--- src/rtl/transport_send_if.sv ---
// Session-word input and network-byte output handshakes of the transmit transport stage.
// master = session/network side driving words and out_ready; slave = transport_send.
interface transport_send_if;
    logic        in_valid;
    logic [1:0]  in_type;
    logic [15:0] in_data;
    logic        in_ready;
    logic        bad_type;
    logic        out_valid;
    logic [7:0]  out_byte;
    logic        out_sop;
    logic        out_ready;
    logic        busy;

    modport master (
        output in_valid, in_type, in_data, out_ready,
        input  in_ready, bad_type, out_valid, out_byte, out_sop, busy
    );

    modport slave (
        input  in_valid, in_type, in_data, out_ready,
        output in_ready, bad_type, out_valid, out_byte, out_sop, busy
    );
endinterface

--- src/rtl/transport_send.sv ---
// Packs session words into fixed PACKET_SIZE-byte control/audio packets; header registered one edge after the enabling word.
// Bytes advance only on out_valid&&out_ready; audio stalls while buffer full/locked, control stalls while slot occupied.
module transport_send #(
    parameter int PACKET_SIZE = 16
) (
    input  logic             clk,
    input  logic             reset_n,
    transport_send_if.slave  bus
);
    localparam int SAMPLES = (PACKET_SIZE - 2) / 2;
    localparam int CW      = $clog2(PACKET_SIZE);
    localparam int NW      = $clog2(SAMPLES + 1);
    localparam int IW      = (SAMPLES > 1) ? $clog2(SAMPLES) : 1;

    localparam logic [CW-1:0] LAST_BYTE = CW'(PACKET_SIZE - 1);
    localparam logic [CW-1:0] LAST_AUD  = CW'(2 * SAMPLES);
    localparam logic [CW-1:0] LAST_CTL  = CW'(2);
    localparam logic [NW-1:0] FULL_CNT  = NW'(SAMPLES);

    typedef enum logic [1:0] {IDLE, HEADER, PAYLOAD, PAD} state_t;

    state_t        r_state, w_state_nxt;
    logic          r_is_ctrl, w_is_ctrl_nxt;
    logic [CW-1:0] r_cnt, w_cnt_nxt, w_inc, w_last;
    logic          r_out_vld, w_out_vld_nxt;
    logic [7:0]    r_out_byte, w_out_byte_nxt;
    logic          r_out_sop, w_out_sop_nxt;
    logic          r_bad;

    logic [NW-1:0] r_count;
    logic [15:0]   r_buf [SAMPLES];
    logic [15:0]   r_ctrl_word;
    logic          r_ctrl_pend;

    logic          w_in_rdy, w_acc, w_acc_ctl, w_acc_aud, w_acc_bad;
    logic          w_xfer, w_locked, w_full, w_pkt_done;
    logic [IW-1:0] w_sidx;
    logic [7:0]    w_payload;

    assign w_xfer     = r_out_vld & bus.out_ready;
    assign w_locked   = (r_state != IDLE) & ~r_is_ctrl;
    assign w_full     = (r_count == FULL_CNT);
    assign w_pkt_done = w_xfer & (r_cnt == LAST_BYTE);

    always_comb begin
        w_in_rdy = 1'b1;
        case (bus.in_type)
            2'b01:   w_in_rdy = ~r_ctrl_pend;
            2'b10:   w_in_rdy = ~w_full & ~w_locked;
            default: w_in_rdy = 1'b1;
        endcase
    end

    assign w_acc     = bus.in_valid & w_in_rdy;
    assign w_acc_ctl = w_acc & (bus.in_type == 2'b01);
    assign w_acc_aud = w_acc & (bus.in_type == 2'b10);
    assign w_acc_bad = w_acc & ((bus.in_type == 2'b00) | (bus.in_type == 2'b11));

    // Byte r_cnt+1 of an audio packet belongs to sample r_cnt/2; odd byte numbers carry the MSB.
    assign w_inc  = r_cnt + 1'b1;
    assign w_sidx = IW'(r_cnt >> 1);
    assign w_last = r_is_ctrl ? LAST_CTL : LAST_AUD;

    always_comb begin
        w_payload = 8'h00;
        if (r_is_ctrl)
            w_payload = (w_inc == CW'(1)) ? r_ctrl_word[15:8] : r_ctrl_word[7:0];
        else
            w_payload = w_inc[0] ? r_buf[w_sidx][15:8] : r_buf[w_sidx][7:0];
    end

    always_comb begin
        w_state_nxt    = r_state;
        w_is_ctrl_nxt  = r_is_ctrl;
        w_cnt_nxt      = r_cnt;
        w_out_vld_nxt  = r_out_vld;
        w_out_byte_nxt = r_out_byte;
        w_out_sop_nxt  = r_out_sop;
        case (r_state)
            IDLE: begin
                if (r_ctrl_pend || w_full) begin
                    w_state_nxt    = HEADER;
                    w_is_ctrl_nxt  = r_ctrl_pend;
                    w_cnt_nxt      = '0;
                    w_out_vld_nxt  = 1'b1;
                    w_out_sop_nxt  = 1'b1;
                    w_out_byte_nxt = r_ctrl_pend ? 8'h40 : 8'h80;
                end
            end
            HEADER, PAYLOAD, PAD: begin
                if (w_pkt_done) begin
                    w_state_nxt    = IDLE;
                    w_cnt_nxt      = '0;
                    w_out_vld_nxt  = 1'b0;
                    w_out_sop_nxt  = 1'b0;
                    w_out_byte_nxt = 8'h00;
                end else if (w_xfer) begin
                    w_cnt_nxt     = w_inc;
                    w_out_sop_nxt = 1'b0;
                    if (w_inc > w_last) begin
                        w_state_nxt    = PAD;
                        w_out_byte_nxt = 8'h00;
                    end else begin
                        w_state_nxt    = PAYLOAD;
                        w_out_byte_nxt = w_payload;
                    end
                end
            end
            default: w_state_nxt = IDLE;
        endcase
    end

    always_ff @(posedge clk or negedge reset_n) begin
        if (!reset_n) begin
            r_state    <= IDLE;
            r_is_ctrl  <= 1'b0;
            r_cnt      <= '0;
            r_out_vld  <= 1'b0;
            r_out_byte <= 8'h00;
            r_out_sop  <= 1'b0;
            r_bad      <= 1'b0;
        end else begin
            r_state    <= w_state_nxt;
            r_is_ctrl  <= w_is_ctrl_nxt;
            r_cnt      <= w_cnt_nxt;
            r_out_vld  <= w_out_vld_nxt;
            r_out_byte <= w_out_byte_nxt;
            r_out_sop  <= w_out_sop_nxt;
            r_bad      <= w_acc_bad;
        end
    end

    always_ff @(posedge clk or negedge reset_n) begin
        if (!reset_n) begin
            r_count     <= '0;
            r_ctrl_word <= 16'h0000;
            r_ctrl_pend <= 1'b0;
            for (int i = 0; i < SAMPLES; i++) r_buf[i] <= 16'h0000;
        end else begin
            if (w_pkt_done && !r_is_ctrl) begin
                r_count <= '0;
            end else if (w_acc_aud) begin
                r_buf[r_count] <= bus.in_data;
                r_count        <= r_count + 1'b1;
            end
            if (w_acc_ctl) begin
                r_ctrl_word <= bus.in_data;
                r_ctrl_pend <= 1'b1;
            end else if (w_pkt_done && r_is_ctrl) begin
                r_ctrl_pend <= 1'b0;
            end
        end
    end

    assign bus.in_ready  = w_in_rdy;
    assign bus.bad_type  = r_bad;
    assign bus.out_valid = r_out_vld;
    assign bus.out_byte  = r_out_byte;
    assign bus.out_sop   = r_out_sop;
    assign bus.busy      = (r_state != IDLE);
endmodule

--- src/flat_wrapper.sv ---
// flat-port wrapper written by rule: the top's interface ports become plain ports
module transport_send_flat 
#(
    parameter int PACKET_SIZE = 16
)
  (clk, reset_n, bus_in_valid, bus_in_type, bus_in_data, bus_out_ready, bus_in_ready, bus_bad_type, bus_out_valid, bus_out_byte, bus_out_sop, bus_busy);
  transport_send_if bus_i ();
  input  logic clk;
  input  logic reset_n;
  input wire logic [$bits(bus_i.in_valid)-1:0] bus_in_valid;
  input wire logic [$bits(bus_i.in_type)-1:0] bus_in_type;
  input wire logic [$bits(bus_i.in_data)-1:0] bus_in_data;
  input wire logic [$bits(bus_i.out_ready)-1:0] bus_out_ready;
  output wire logic [$bits(bus_i.in_ready)-1:0] bus_in_ready;
  output wire logic [$bits(bus_i.bad_type)-1:0] bus_bad_type;
  output wire logic [$bits(bus_i.out_valid)-1:0] bus_out_valid;
  output wire logic [$bits(bus_i.out_byte)-1:0] bus_out_byte;
  output wire logic [$bits(bus_i.out_sop)-1:0] bus_out_sop;
  output wire logic [$bits(bus_i.busy)-1:0] bus_busy;
  assign bus_i.in_valid = bus_in_valid;
  assign bus_i.in_type = bus_in_type;
  assign bus_i.in_data = bus_in_data;
  assign bus_i.out_ready = bus_out_ready;
  assign bus_in_ready = bus_i.in_ready;
  assign bus_bad_type = bus_i.bad_type;
  assign bus_out_valid = bus_i.out_valid;
  assign bus_out_byte = bus_i.out_byte;
  assign bus_out_sop = bus_i.out_sop;
  assign bus_busy = bus_i.busy;
  transport_send #(.PACKET_SIZE(PACKET_SIZE)) u_core (.clk(clk), .reset_n(reset_n), .bus(bus_i));
endmodule
--- config.mk ---
export PLATFORM = asap7
export DESIGN_NAME = transport_send_flat
export DESIGN_NICKNAME = d
export VERILOG_FILES = /design/src/rtl/transport_send_if.sv /design/src/rtl/transport_send.sv /design/src/flat_wrapper.sv
export SDC_FILE = /design/constraint.sdc
export NUM_CORES = 1
export LEC_CHECK = 0
export ABC_AREA = 1
export BUFFER_PORTS_ARGS = -buffer_cell BUFx2_ASAP7_75t_R
export CAP_MARGIN = 20
export CORE_ASPECT_RATIO = 1.4
export CORE_MARGIN = 1
export CORE_UTILIZATION = 50
export CORNER = TC
export CTS_CLUSTER_SIZE = 40
export DETAILED_ROUTE_END_ITERATION = 8
export PLACE_DENSITY_LB_ADDON = 0.1
export SKIP_LAST_GASP = 1
export SLEW_MARGIN = 15
export SYNTH_ARGS = -nofsm -noshare
export SYNTH_HDL_FRONTEND = slang
export SYNTH_SLANG_ARGS = --single-unit
--- constraint.sdc ---
# times in ps, capacitances in fF
create_clock -name clk -period 720 [get_ports clk]
set_clock_uncertainty 10 [all_clocks]
set_input_delay 72 -clock clk [delete_from_list [all_inputs] [get_ports clk]]
set_output_delay 72 -clock clk [all_outputs]
set_load 5 [all_outputs]
==> metrics.yaml, run 1 <==
yosys:
  yosys.area.top_type: "DFFASRHQNx1"
  synthSimpleGateAreaFrac_pct: 22.9
  synth_comb_area_leader: "compound AO/OA/AOI/OAI gates"
  ys_ff_latch: 150
  yosys.area.top_type_share_pct: 44.4
  synth-seq-area-share_pct: 44.4
  synthTopCellsByCount: "150 x DFFASRHQNx1, 130 x NAND2x1, 128 x OAI21x1"
  avgSynthCellArea_um2: 0.140
  synthCells: 913
  ys.flop_type: "DFFASRHQNx1"
  synth_xor_area_share_pct: 0.125
  synthArstFlopShare_pct: 100
  synth_warnings: 1
  synth_most_common_cell: "DFFASRHQNx1"
  synth.distinct_cells: 40
  synth.area.top_cells: "DFFASRHQNx1 44%, OAI21x1 12%, NAND2x1 8.9%"
  syn-cell-area_um2: 128
  synthAdderAreaFrac_pct: 0
  synth-compound-area-share_pct: 23.1
flow_run:
  cap_viol_max_count: 0
global_route:
  grt_max_degree: 84
  overflow: 0
  grt_pass1_wl_um: 3940
  grt_pass1_vias: 7120
  grt_usage_pct: 9.66
setup_path:
  required_ps: 785
  start_kind: "register"
  crit_slowest_cell: "DFFASRHQNx1"
  cp-end-kind: "register"
  worstSetupPathType: "reg -> reg"
  path_max_fanout: 32
  cpPeakStageDelay_ps: 131
  cp_data_arrival_time_ps: 521
  cp_cell_sequence: "AOI22x1 > AND4x2 > NAND3x2 > NAND2x1 > OAI21x1"
floorplanning:
  die_width_um: 15.5
  fp.dieH_um: 20.9
  core_area_um2: 252
  die-area_um2: 325
  start_util_pct: 51.0
  ioPinCount: 35
  fp-row-count: 69
drt:
  ant_nets: 0
  drc_errors: 0
  first_pass_iters: 4
  route.vias.total: 8023
  wl_um: 2480
  wl_m2_um: 1040
  avgRoutedWirePerCell_um: 2.01
  drtIter0Drc: 156
  wl_m4_um: 205
  wl_m3_um: 1200
  routed_via_density: 6.50
placement:
  dpl.hpwl_um: 1710
  portBuffers: 34
  gp_congestion: 0.561
clock_tree:
  hold_buffers: 12
  cts.sink_count: 150
  post_cts.repair.setup_buffers: 0
  cts_max_level: 4
  cts-root-buf: "BUFx4"
  path_clk_slew_ps: 17
  clkLatencyLatePin_ps: 87
  numCtsBuffers: 17
  clockBufferDepth: 2
  postCtsResizedCells: 0
  cts_tree: "built"
pwr:
  irDropWorstVdd_mv: 1.47
  leakagePower_nw: 116
  p_per_area_nw_per_um2: 3400
  total_power_w: 0.000484
sta:
  hold_viol_final: 0
  tns_ps: 0
  fmax_mhz: 2190
  drv_slew: 0
  worst_slew_pin_slew_ps: 247
  period_needed_ps: 456
  rsz0062_at_grt: "no"
  slew_headroom_pct: 22.9
  post-route-period-util_pct: 63.3
  hold-worst-slack_ps: 7.15
  setup_viol_count_final: 0
finish:
  syn_to_final_growth_pct: 11.1
  n_fill_cell: 1340
  layout.nets: 1106
  antenna_cells: 0
  drive_gt1_share_pct: 17.4
min_path:
  hold_class: "in -> reg"
outcome:
  outcome: "finished, final reports clean"
through the flow:
step                worst slack [ps]  area [µm²]  cells  util (%)
global placement                 274         136   1187      54.0
global route                     248         142   1235      56.6
CTS                              269         142   1231      56.5
detailed placement               271         136   1187      54.0
floorplan                        418         135   1062         -
finish                           264         142   1235      56.6
worst paths after layout:
check,startpoint,endpoint,slack (ps),cells past startpoint
setup / recovery,u_core.r_is_ctrl,u_core.r_buf[18],264,5
hold reg to reg,u_core.r_state[0],u_core.r_state[0],52,1
setup reg to reg,u_core.r_is_ctrl,u_core.r_buf[18],264,5
min in group asynchronous,reset_n,u_core.r_buf[38],8,2
max in group asynchronous,reset_n,u_core.r_buf[90],533,3
hold / removal,bus_in_data[14],u_core.r_ctrl_word[14],7,2
metal layers:
| layer | vias to the layer above | GRT usage (%) | part of all wire (%) |
|---|---|---|---|
| M1 | 3072 | - | - |
| M2 | 4506 | 25.1 | 42 |
| M3 | 416 | 18.4 | 48 |
| M4 | 29 | 2.05 | 8.3 |
| M5 | 0 | 2.06 | 1.5 |
| M6 | 0 | 0 | 0 |
| M7 | - | 0 | 0 |
registers in the layout, indices dropped and copies added (netlist names):
register,flops
u_core.bus.out_sop,1
u_core.bus.out_valid,1
u_core.r_cnt,4
u_core.r_ctrl_pend,1
u_core.r_state,2
u_core.bus.bad_type,1
u_core.r_count,3
u_core.r_ctrl_word,16
u_core.bus.out_byte,8
u_core.r_is_ctrl,1
u_core.r_buf,112
cell type report:
cell class,count,area (µm²),area share [%]
clock buffer,25,4.74,3.33
clock inverter,7,0.656,0.461
inverter,133,6.07,4.26
multi-input combinational,574,59.1,41.5
sequential,150,56.9,39.9
tap,138,4.02,2.83
tie,150,6.56,4.61
timing repair buffer,58,4.43,3.11
worst max-delay path, delay by kind of cell, from the launching register on:
family | cells | cell delay (ps)
simple gates | 3 | 212
flops | 1 | 131
compound gates | 2 | 55
cells in the final DEF, fill, tap and decap left out, types with 2 or more instances in the layout:
cell / count
DFFASRHQNx1: 150
TIEHIx1: 150
NAND2x1: 130
OAI21x1: 128
INVx1: 126
NOR2x1: 91
AO21x1: 65
BUFx2: 51
AND2x2: 42
AOI21x1: 31
OA21x2: 25
BUFx10: 22
AND3x1: 9
NAND3x2: 8
NAND3x1: 7
BUFx3: 7
OA211x2: 6
OR3x1: 5
OAI22x1: 5
NOR2x2: 4
INVx2: 4
INVx5: 3
AOI211x1: 3
OA22x2: 3
INVx4: 3
INVx3: 2
AND4x1: 2
BUFx4: 2
logic make-up (layout without fill, tap and decap cells):
kind of cell | count (synthesis) | in the layout
AND/OR/NAND/NOR | 304 | 304
other | 1 | 150
buffers and inverters | 188 | 223
flip-flops | 150 | 150
XOR/XNOR | 1 | 1
AO/OA/AOI/OAI | 269 | 269
power by group:
| part | leakage, nW | internal (W) | switching [W] |
|---|---|---|---|
| Sequential | 23.5 | 0.000181 | 0.0000132 |
| Clock | 7.80 | 0.000139 | 0.0000999 |
| Combinational | 84.3 | 0.0000218 | 0.0000288 |
Power figures use the tool's default switching activity.
==> inputs of run 2 (changes only) <==
==> constraint.sdc (replaced) <==
# times in ps, capacitances in fF
create_clock -name clk -period 458 [get_ports clk]
set_clock_uncertainty 10 [all_clocks]
set_input_delay 45.8 -clock clk [delete_from_list [all_inputs] [get_ports clk]]
set_output_delay 45.8 -clock clk [all_outputs]
set_load 5 [all_outputs]
==> metrics.yaml, run 2 (synthesized netlist as in run 1, its figures left out) <==
sta:
  period_needed_ps: 406
  slew_headroom_pct: 33.0
  drv_slew: 0
  rsz0062_at_grt: "no"
  worst_slew_pin_slew_ps: 214
  setup_viol_count_final: 0
  post-route-period-util_pct: 88.6
  fmax_mhz: 2460
  hold-worst-slack_ps: 6.36
  hold_viol_final: 0
  tns_ps: 0
min_path:
  hold_class: "in -> reg"
finish:
  layout.nets: 1144
  largest_register_ffs: 112
  n_fill_cell: 1377
  regMostFlops: "u_core.r_buf"
  final_cells: 1271
  syn_to_final_growth_pct: 13.3
  antenna_cells: 0
  final_cell_mix: "150 x DFFASRHQNx1, 150 x TIEHIx1, 130 x NAND2x1, 128 x OAI21x1, 126 x INVx1"
  drive_gt1_share_pct: 20.0
global_route:
  grt_pass1_wl_um: 4000
  grt_pass1_vias: 7541
  overflow: 0
  grt_max_degree: 72
  grt_usage_pct: 9.77
drt:
  first_pass_iters: 3
  wl_um: 2510
  wl_m2_um: 979
  wl_m4_um: 213
  ant_nets: 0
  avgRoutedWirePerCell_um: 1.97
  drc_errors: 0
  drtIter0Drc: 190
  route.vias.total: 8233
  routed_via_density: 6.48
  wl_m3_um: 1290
floorplanning:
  die_width_um: 15.5
  die-area_um2: 325
  fp-row-count: 69
  start_util_pct: 51.0
  ioPinCount: 35
  fp.dieH_um: 20.9
  core_area_um2: 252
setup_path:
  path_max_fanout: 32
  cp-end-kind: "register"
  required_ps: 512
  cp_data_arrival_time_ps: 460
  worstSetupPathType: "reg -> reg"
  start_kind: "register"
pwr:
  leakagePower_nw: 121
  total_power_w: 0.000737
  irDropWorstVdd_mv: 2.10
  p_per_area_nw_per_um2: 5070
placement:
  gp_congestion: 0.553
  dpl.hpwl_um: 1670
  post-place-cells: 1201
  portBuffers: 34
clock_tree:
  clkLatencyLatePin_ps: 86
  cts-root-buf: "BUFx4"
  path_clk_slew_ps: 15
  numCtsBuffers: 17
  cts_tree: "built"
  clockBufferDepth: 2
  cts.sink_count: 150
  cts_max_level: 4
flow_run:
  cap_viol_max_count: 0
outcome:
  outcome: "finished, final reports clean"
==> run 2: cell types whose count changed in the layout (fill, tap and decap cells not counted) <==
| cell | change |
|---|---|
| BUFx10 | -3 |
| BUFx2 | +25 |
| BUFx3 | +7 |
| BUFx6f | +7 |
| BUFx8 | +1 |
| INVx3 | +3 |
| INVx4 | -3 |
| INVx6 | -1 |
==> run 2: through the flow <==
step / setup slack, ps / instance area [µm²] / util (%)
final: 52.0 / 145 / 57.8
after global routing: 35.4 / 145 / 57.8
after CTS: 50.8 / 145 / 57.8
after detailed placement: 56.2 / 137 / 54.7
after global placement: 60.2 / 137 / 54.7
after floorplan: 156 / 135 / -
==> run 2: critical path: stages (launching register included) <==
cell and delay, ps:
DFFASRHQNx1 79, INVx1 36, AOI22x1 19, AND4x2 57
NAND3x2 106, BUFx3 45, NOR2x1 12, NOR2x1 13
==> run 2: area by class of cell <==
cell class                 instances  area (µm²)  share of cell area [%]
tie                              150        6.56                    4.52
timing repair buffer              96        7.81                    5.38
multi-input combinational        574        59.1                    40.7
inverter                         133        6.07                    4.18
clock inverter                     6       0.496                   0.341
clock buffer                      24        4.37                    3.01
tap                              138        4.02                    2.77
sequential                       150        56.9                    39.1
==> run 2: power breakdown <==
| part | internal [W] | switching [W] |
|---|---|---|
| sequential | 0.000285 | 0.0000202 |
| clock | 0.000199 | 0.000149 |
| combinational | 0.0000373 | 0.0000465 |
| total | 0.000521 | 0.000216 |
==> run 2: path summary, 6_finish.rpt <==
path / from / to / slack (ps) / cells past startpoint
max: u_core.r_count[2] / u_core.r_buf[55] / 52 / 7
min: bus_out_ready / u_core.bus.out_byte[7] / 6 / 4
max reg2reg: u_core.r_count[2] / u_core.r_buf[55] / 52 / 7
min reg2reg: u_core.r_state[0] / u_core.r_state[0] / 51 / 1
max in group asynchronous: reset_n / u_core.bus.out_byte[4] / 290 / 4
min in group asynchronous: reset_n / u_core.r_buf[15] / 7 / 3
==> run 2: per-layer routing <==
metal | track usage [%] | part of all wire [%]
M2 | 23.3 | 39
M3 | 20.5 | 51
M4 | 1.97 | 8.5
M5 | 1.99 | 1.3
M6 | 0 | 0
M7 | 0 | 0
==> run 2: repair_timing <==
| item | in CTS | in global routing |
|---|---|---|
| resized for setup | 0 | 0 |
| setup endpoints to repair | 0 | 0 |
| hold endpoints to repair | 111 | 0 |
| hold buffers | 40 | 0 |
| setup buffers | 0 | 0 |
==> inputs of run 3 (changes only) <==
--- a/config.mk
+++ b/config.mk
@@ -14,8 +14,8 @@
 export CORNER = TC
 export CTS_CLUSTER_SIZE = 40
 export DETAILED_ROUTE_END_ITERATION = 8
-export PLACE_DENSITY_LB_ADDON = 0.1
-export SKIP_LAST_GASP = 1
+export PLACE_DENSITY = 0.66
+export REMOVE_ABC_BUFFERS = 1
 export SLEW_MARGIN = 15
 export SYNTH_ARGS = -nofsm -noshare
 export SYNTH_HDL_FRONTEND = slang
==> metrics.yaml, run 3 (synthesized netlist as in run 1, its figures left out) <==
floorplanning:
  die-area_um2: 325
  fp-row-count: 69
  start_util_pct: 51.0
  fp.dieH_um: 20.9
  die_width_um: 15.5
  ioPinCount: 35
  core_area_um2: 252
global_route:
  grt_pass1_vias: 7812
  overflow: 0
  grt_max_degree: 47
  grt_pass1_wl_um: 4180
  grt_usage_pct: 10.3
clock_tree:
  path_clk_slew_ps: 15
  numCtsBuffers: 17
  clockBufferDepth: 2
  cts-root-buf: "BUFx4"
  cts.sink_count: 150
  clkLatencyLatePin_ps: 85
  postCtsResizedCells: 0
  cts_max_level: 4
  cts_tree: "built"
finish:
  drive_gt1_share_pct: 20.7
  final_cell_mix: "150 x DFFASRHQNx1, 150 x TIEHIx1, 130 x NAND2x1, 128 x OAI21x1, 125 x INVx1"
  n_fill_cell: 1446
  regMostFlops: "u_core.r_buf"
  antenna_cells: 0
  syn_to_final_growth_pct: 14.2
  finalInstanceArea_um2: 146
  layout.nets: 1152
  register_area_um2: 56.9
  largest_register_ffs: 112
  utilization_pct: 58.2
  multi_input_area_um2: 59.1
placement:
  dpl.hpwl_um: 1720
  postPlaceCellArea_um2: 138
  gp_congestion: 0.571
  portBuffers: 34
drt:
  drtIter0Drc: 132
  drc_errors: 0
  first_pass_iters: 4
  ant_nets: 0
  route.vias.total: 8399
  routed_via_density: 6.57
  wl_um: 2610
  avgRoutedWirePerCell_um: 2.04
pwr:
  irDropWorstVdd_mv: 2.13
  p_per_area_nw_per_um2: 5210
  intPower_w: 0.000555
  p_seq_share_pct: 40.1
  swShare_pct: 27.2
  clockPowerShare_pct: 49.0
  comb_power_share_pct: 10.9
  leakagePower_nw: 123
  power.net_switching_w: 0.000208
min_path:
  hp-start: "bus_out_ready"
  holdPathEnd: "u_core.bus.out_byte[7]"
  holdPathStages: 4
  hold_class: "in -> reg"
setup_path:
  path_max_fanout: 14
  r2r-end: "u_core.r_buf[97]"
  cp_cell_sequence: "NOR2x2 > AOI22x1 > AND4x2 > NAND3x2 > BUFx3 > NAND2x1 > OAI21x1"
  cp_data_arrival_time_ps: 454
  cpPeakStageDelay_ps: 86
  rr_startpoint: "u_core.r_count[1]"
  worstSetupPathType: "reg -> reg"
  reg2reg_setup_slack_ps: 70
  cp-end-kind: "register"
  crit_slowest_cell: "DFFASRHQNx1"
  r2r_cells: 7
  start_kind: "register"
  required_ps: 524
sta:
  drv_slew: 0
  post-route-period-util_pct: 84.6
  hold_viol_final: 0
  worst_slew_pin_slew_ps: 145
  slew_headroom_pct: 54.7
  fmax_mhz: 2580
  tns_ps: 0
  rsz0062_at_grt: "no"
  setup_viol_count_final: 0
  period_needed_ps: 388
outcome:
  outcome: "finished, final reports clean"
flow_run:
  cap_viol_max_count: 0
==> run 3: cell types whose count changed in the layout (fill, tap and decap cells not counted), sizes merged <==
cell,before,now
BUF,120,134
INV,139,133
==> run 3: metal layers <==
layer | vias up | GRT usage, % | routed length (µm)
M1 | 3162 | - | -
M2 | 4788 | 23.5 | 960
M3 | 406 | 22.5 | 1400
M4 | 43 | 1.87 | 208
M5 | 0 | 2.26 | 42
M6 | 0 | 0 | 0
M7 | - | 0 | 0
==> run 3: power by group through the flow <==
stage	clock [W]	combinational [W]	sequential [W]
2_1_floorplan	0	0.0000582	0.000308
3_3_place_gp	0	0.0000761	0.000313
3_5_place_dp	0	0.0000769	0.000312
4_1_cts	0.000377	0.0000828	0.000307
5_1_grt	0.000389	0.0000884	0.000307
6_report	0.000374	0.0000830	0.000306
==> run 3: worst max-delay path by stage <==
| stage | from | endpoint | slack, ps | depth (start not counted) |
|---|---|---|---|---|
| 2_1_floorplan | u_core.r_cnt[2] | u_core.r_buf[55] | -104 | 8 |
| 3_3_place_gp | u_core.r_count[1] | u_core.r_buf[82] | 80 | 6 |
| 3_5_place_dp | u_core.r_count[1] | u_core.r_buf[82] | 75 | 6 |
| 4_1_cts | u_core.r_count[1] | u_core.r_buf[84] | 73 | 7 |
| 5_1_grt | u_core.r_count[2] | u_core.r_buf[84] | 58 | 7 |
| 6_report | u_core.r_count[1] | u_core.r_buf[97] | 70 | 7 |
==> run 3: repair_timing <==
item,4_1_cts,5_1_grt
hold buffers,38,1
setup buffers,0,0
hold endpoints to repair,116,2
==> run 3: cell type report <==
cell class / instances / share of cell area (%)
Tap cell: 138 / 2.75
Clock buffer: 30 / 3.66
Inverter: 133 / 4.15
Sequential cell: 150 / 38.9
Tie cell: 150 / 4.48
Multi-Input combinational cell: 574 / 40.4
Timing Repair Buffer: 104 / 5.75
==> run 3: worst max-delay path: cells and delay by family, from the launching register on <==
kind | cells | cell delay, ps
AO/OA/AOI/OAI | 2 | 35
buffers and inverters | 1 | 51
AND/OR/NAND/NOR | 4 | 187
flip-flops | 1 | 86
==> run 3: stage by stage <==
| stage | cells | hold WS [ps] | setup WS (ps) | power, W |
|---|---|---|---|---|
| after floorplan | 1007 | 14.6 | -104 | 0.000366 |
| after global placement | 1210 | 51.4 | 80.2 | 0.000389 |
| after detailed placement | 1210 | 52.6 | 74.6 | 0.000389 |
| after CTS | 1278 | 0.457 | 72.9 | 0.000767 |
| after global routing | 1279 | 1.32 | 58.0 | 0.000785 |
| final | 1279 | 6.03 | 70.3 | 0.000763 |
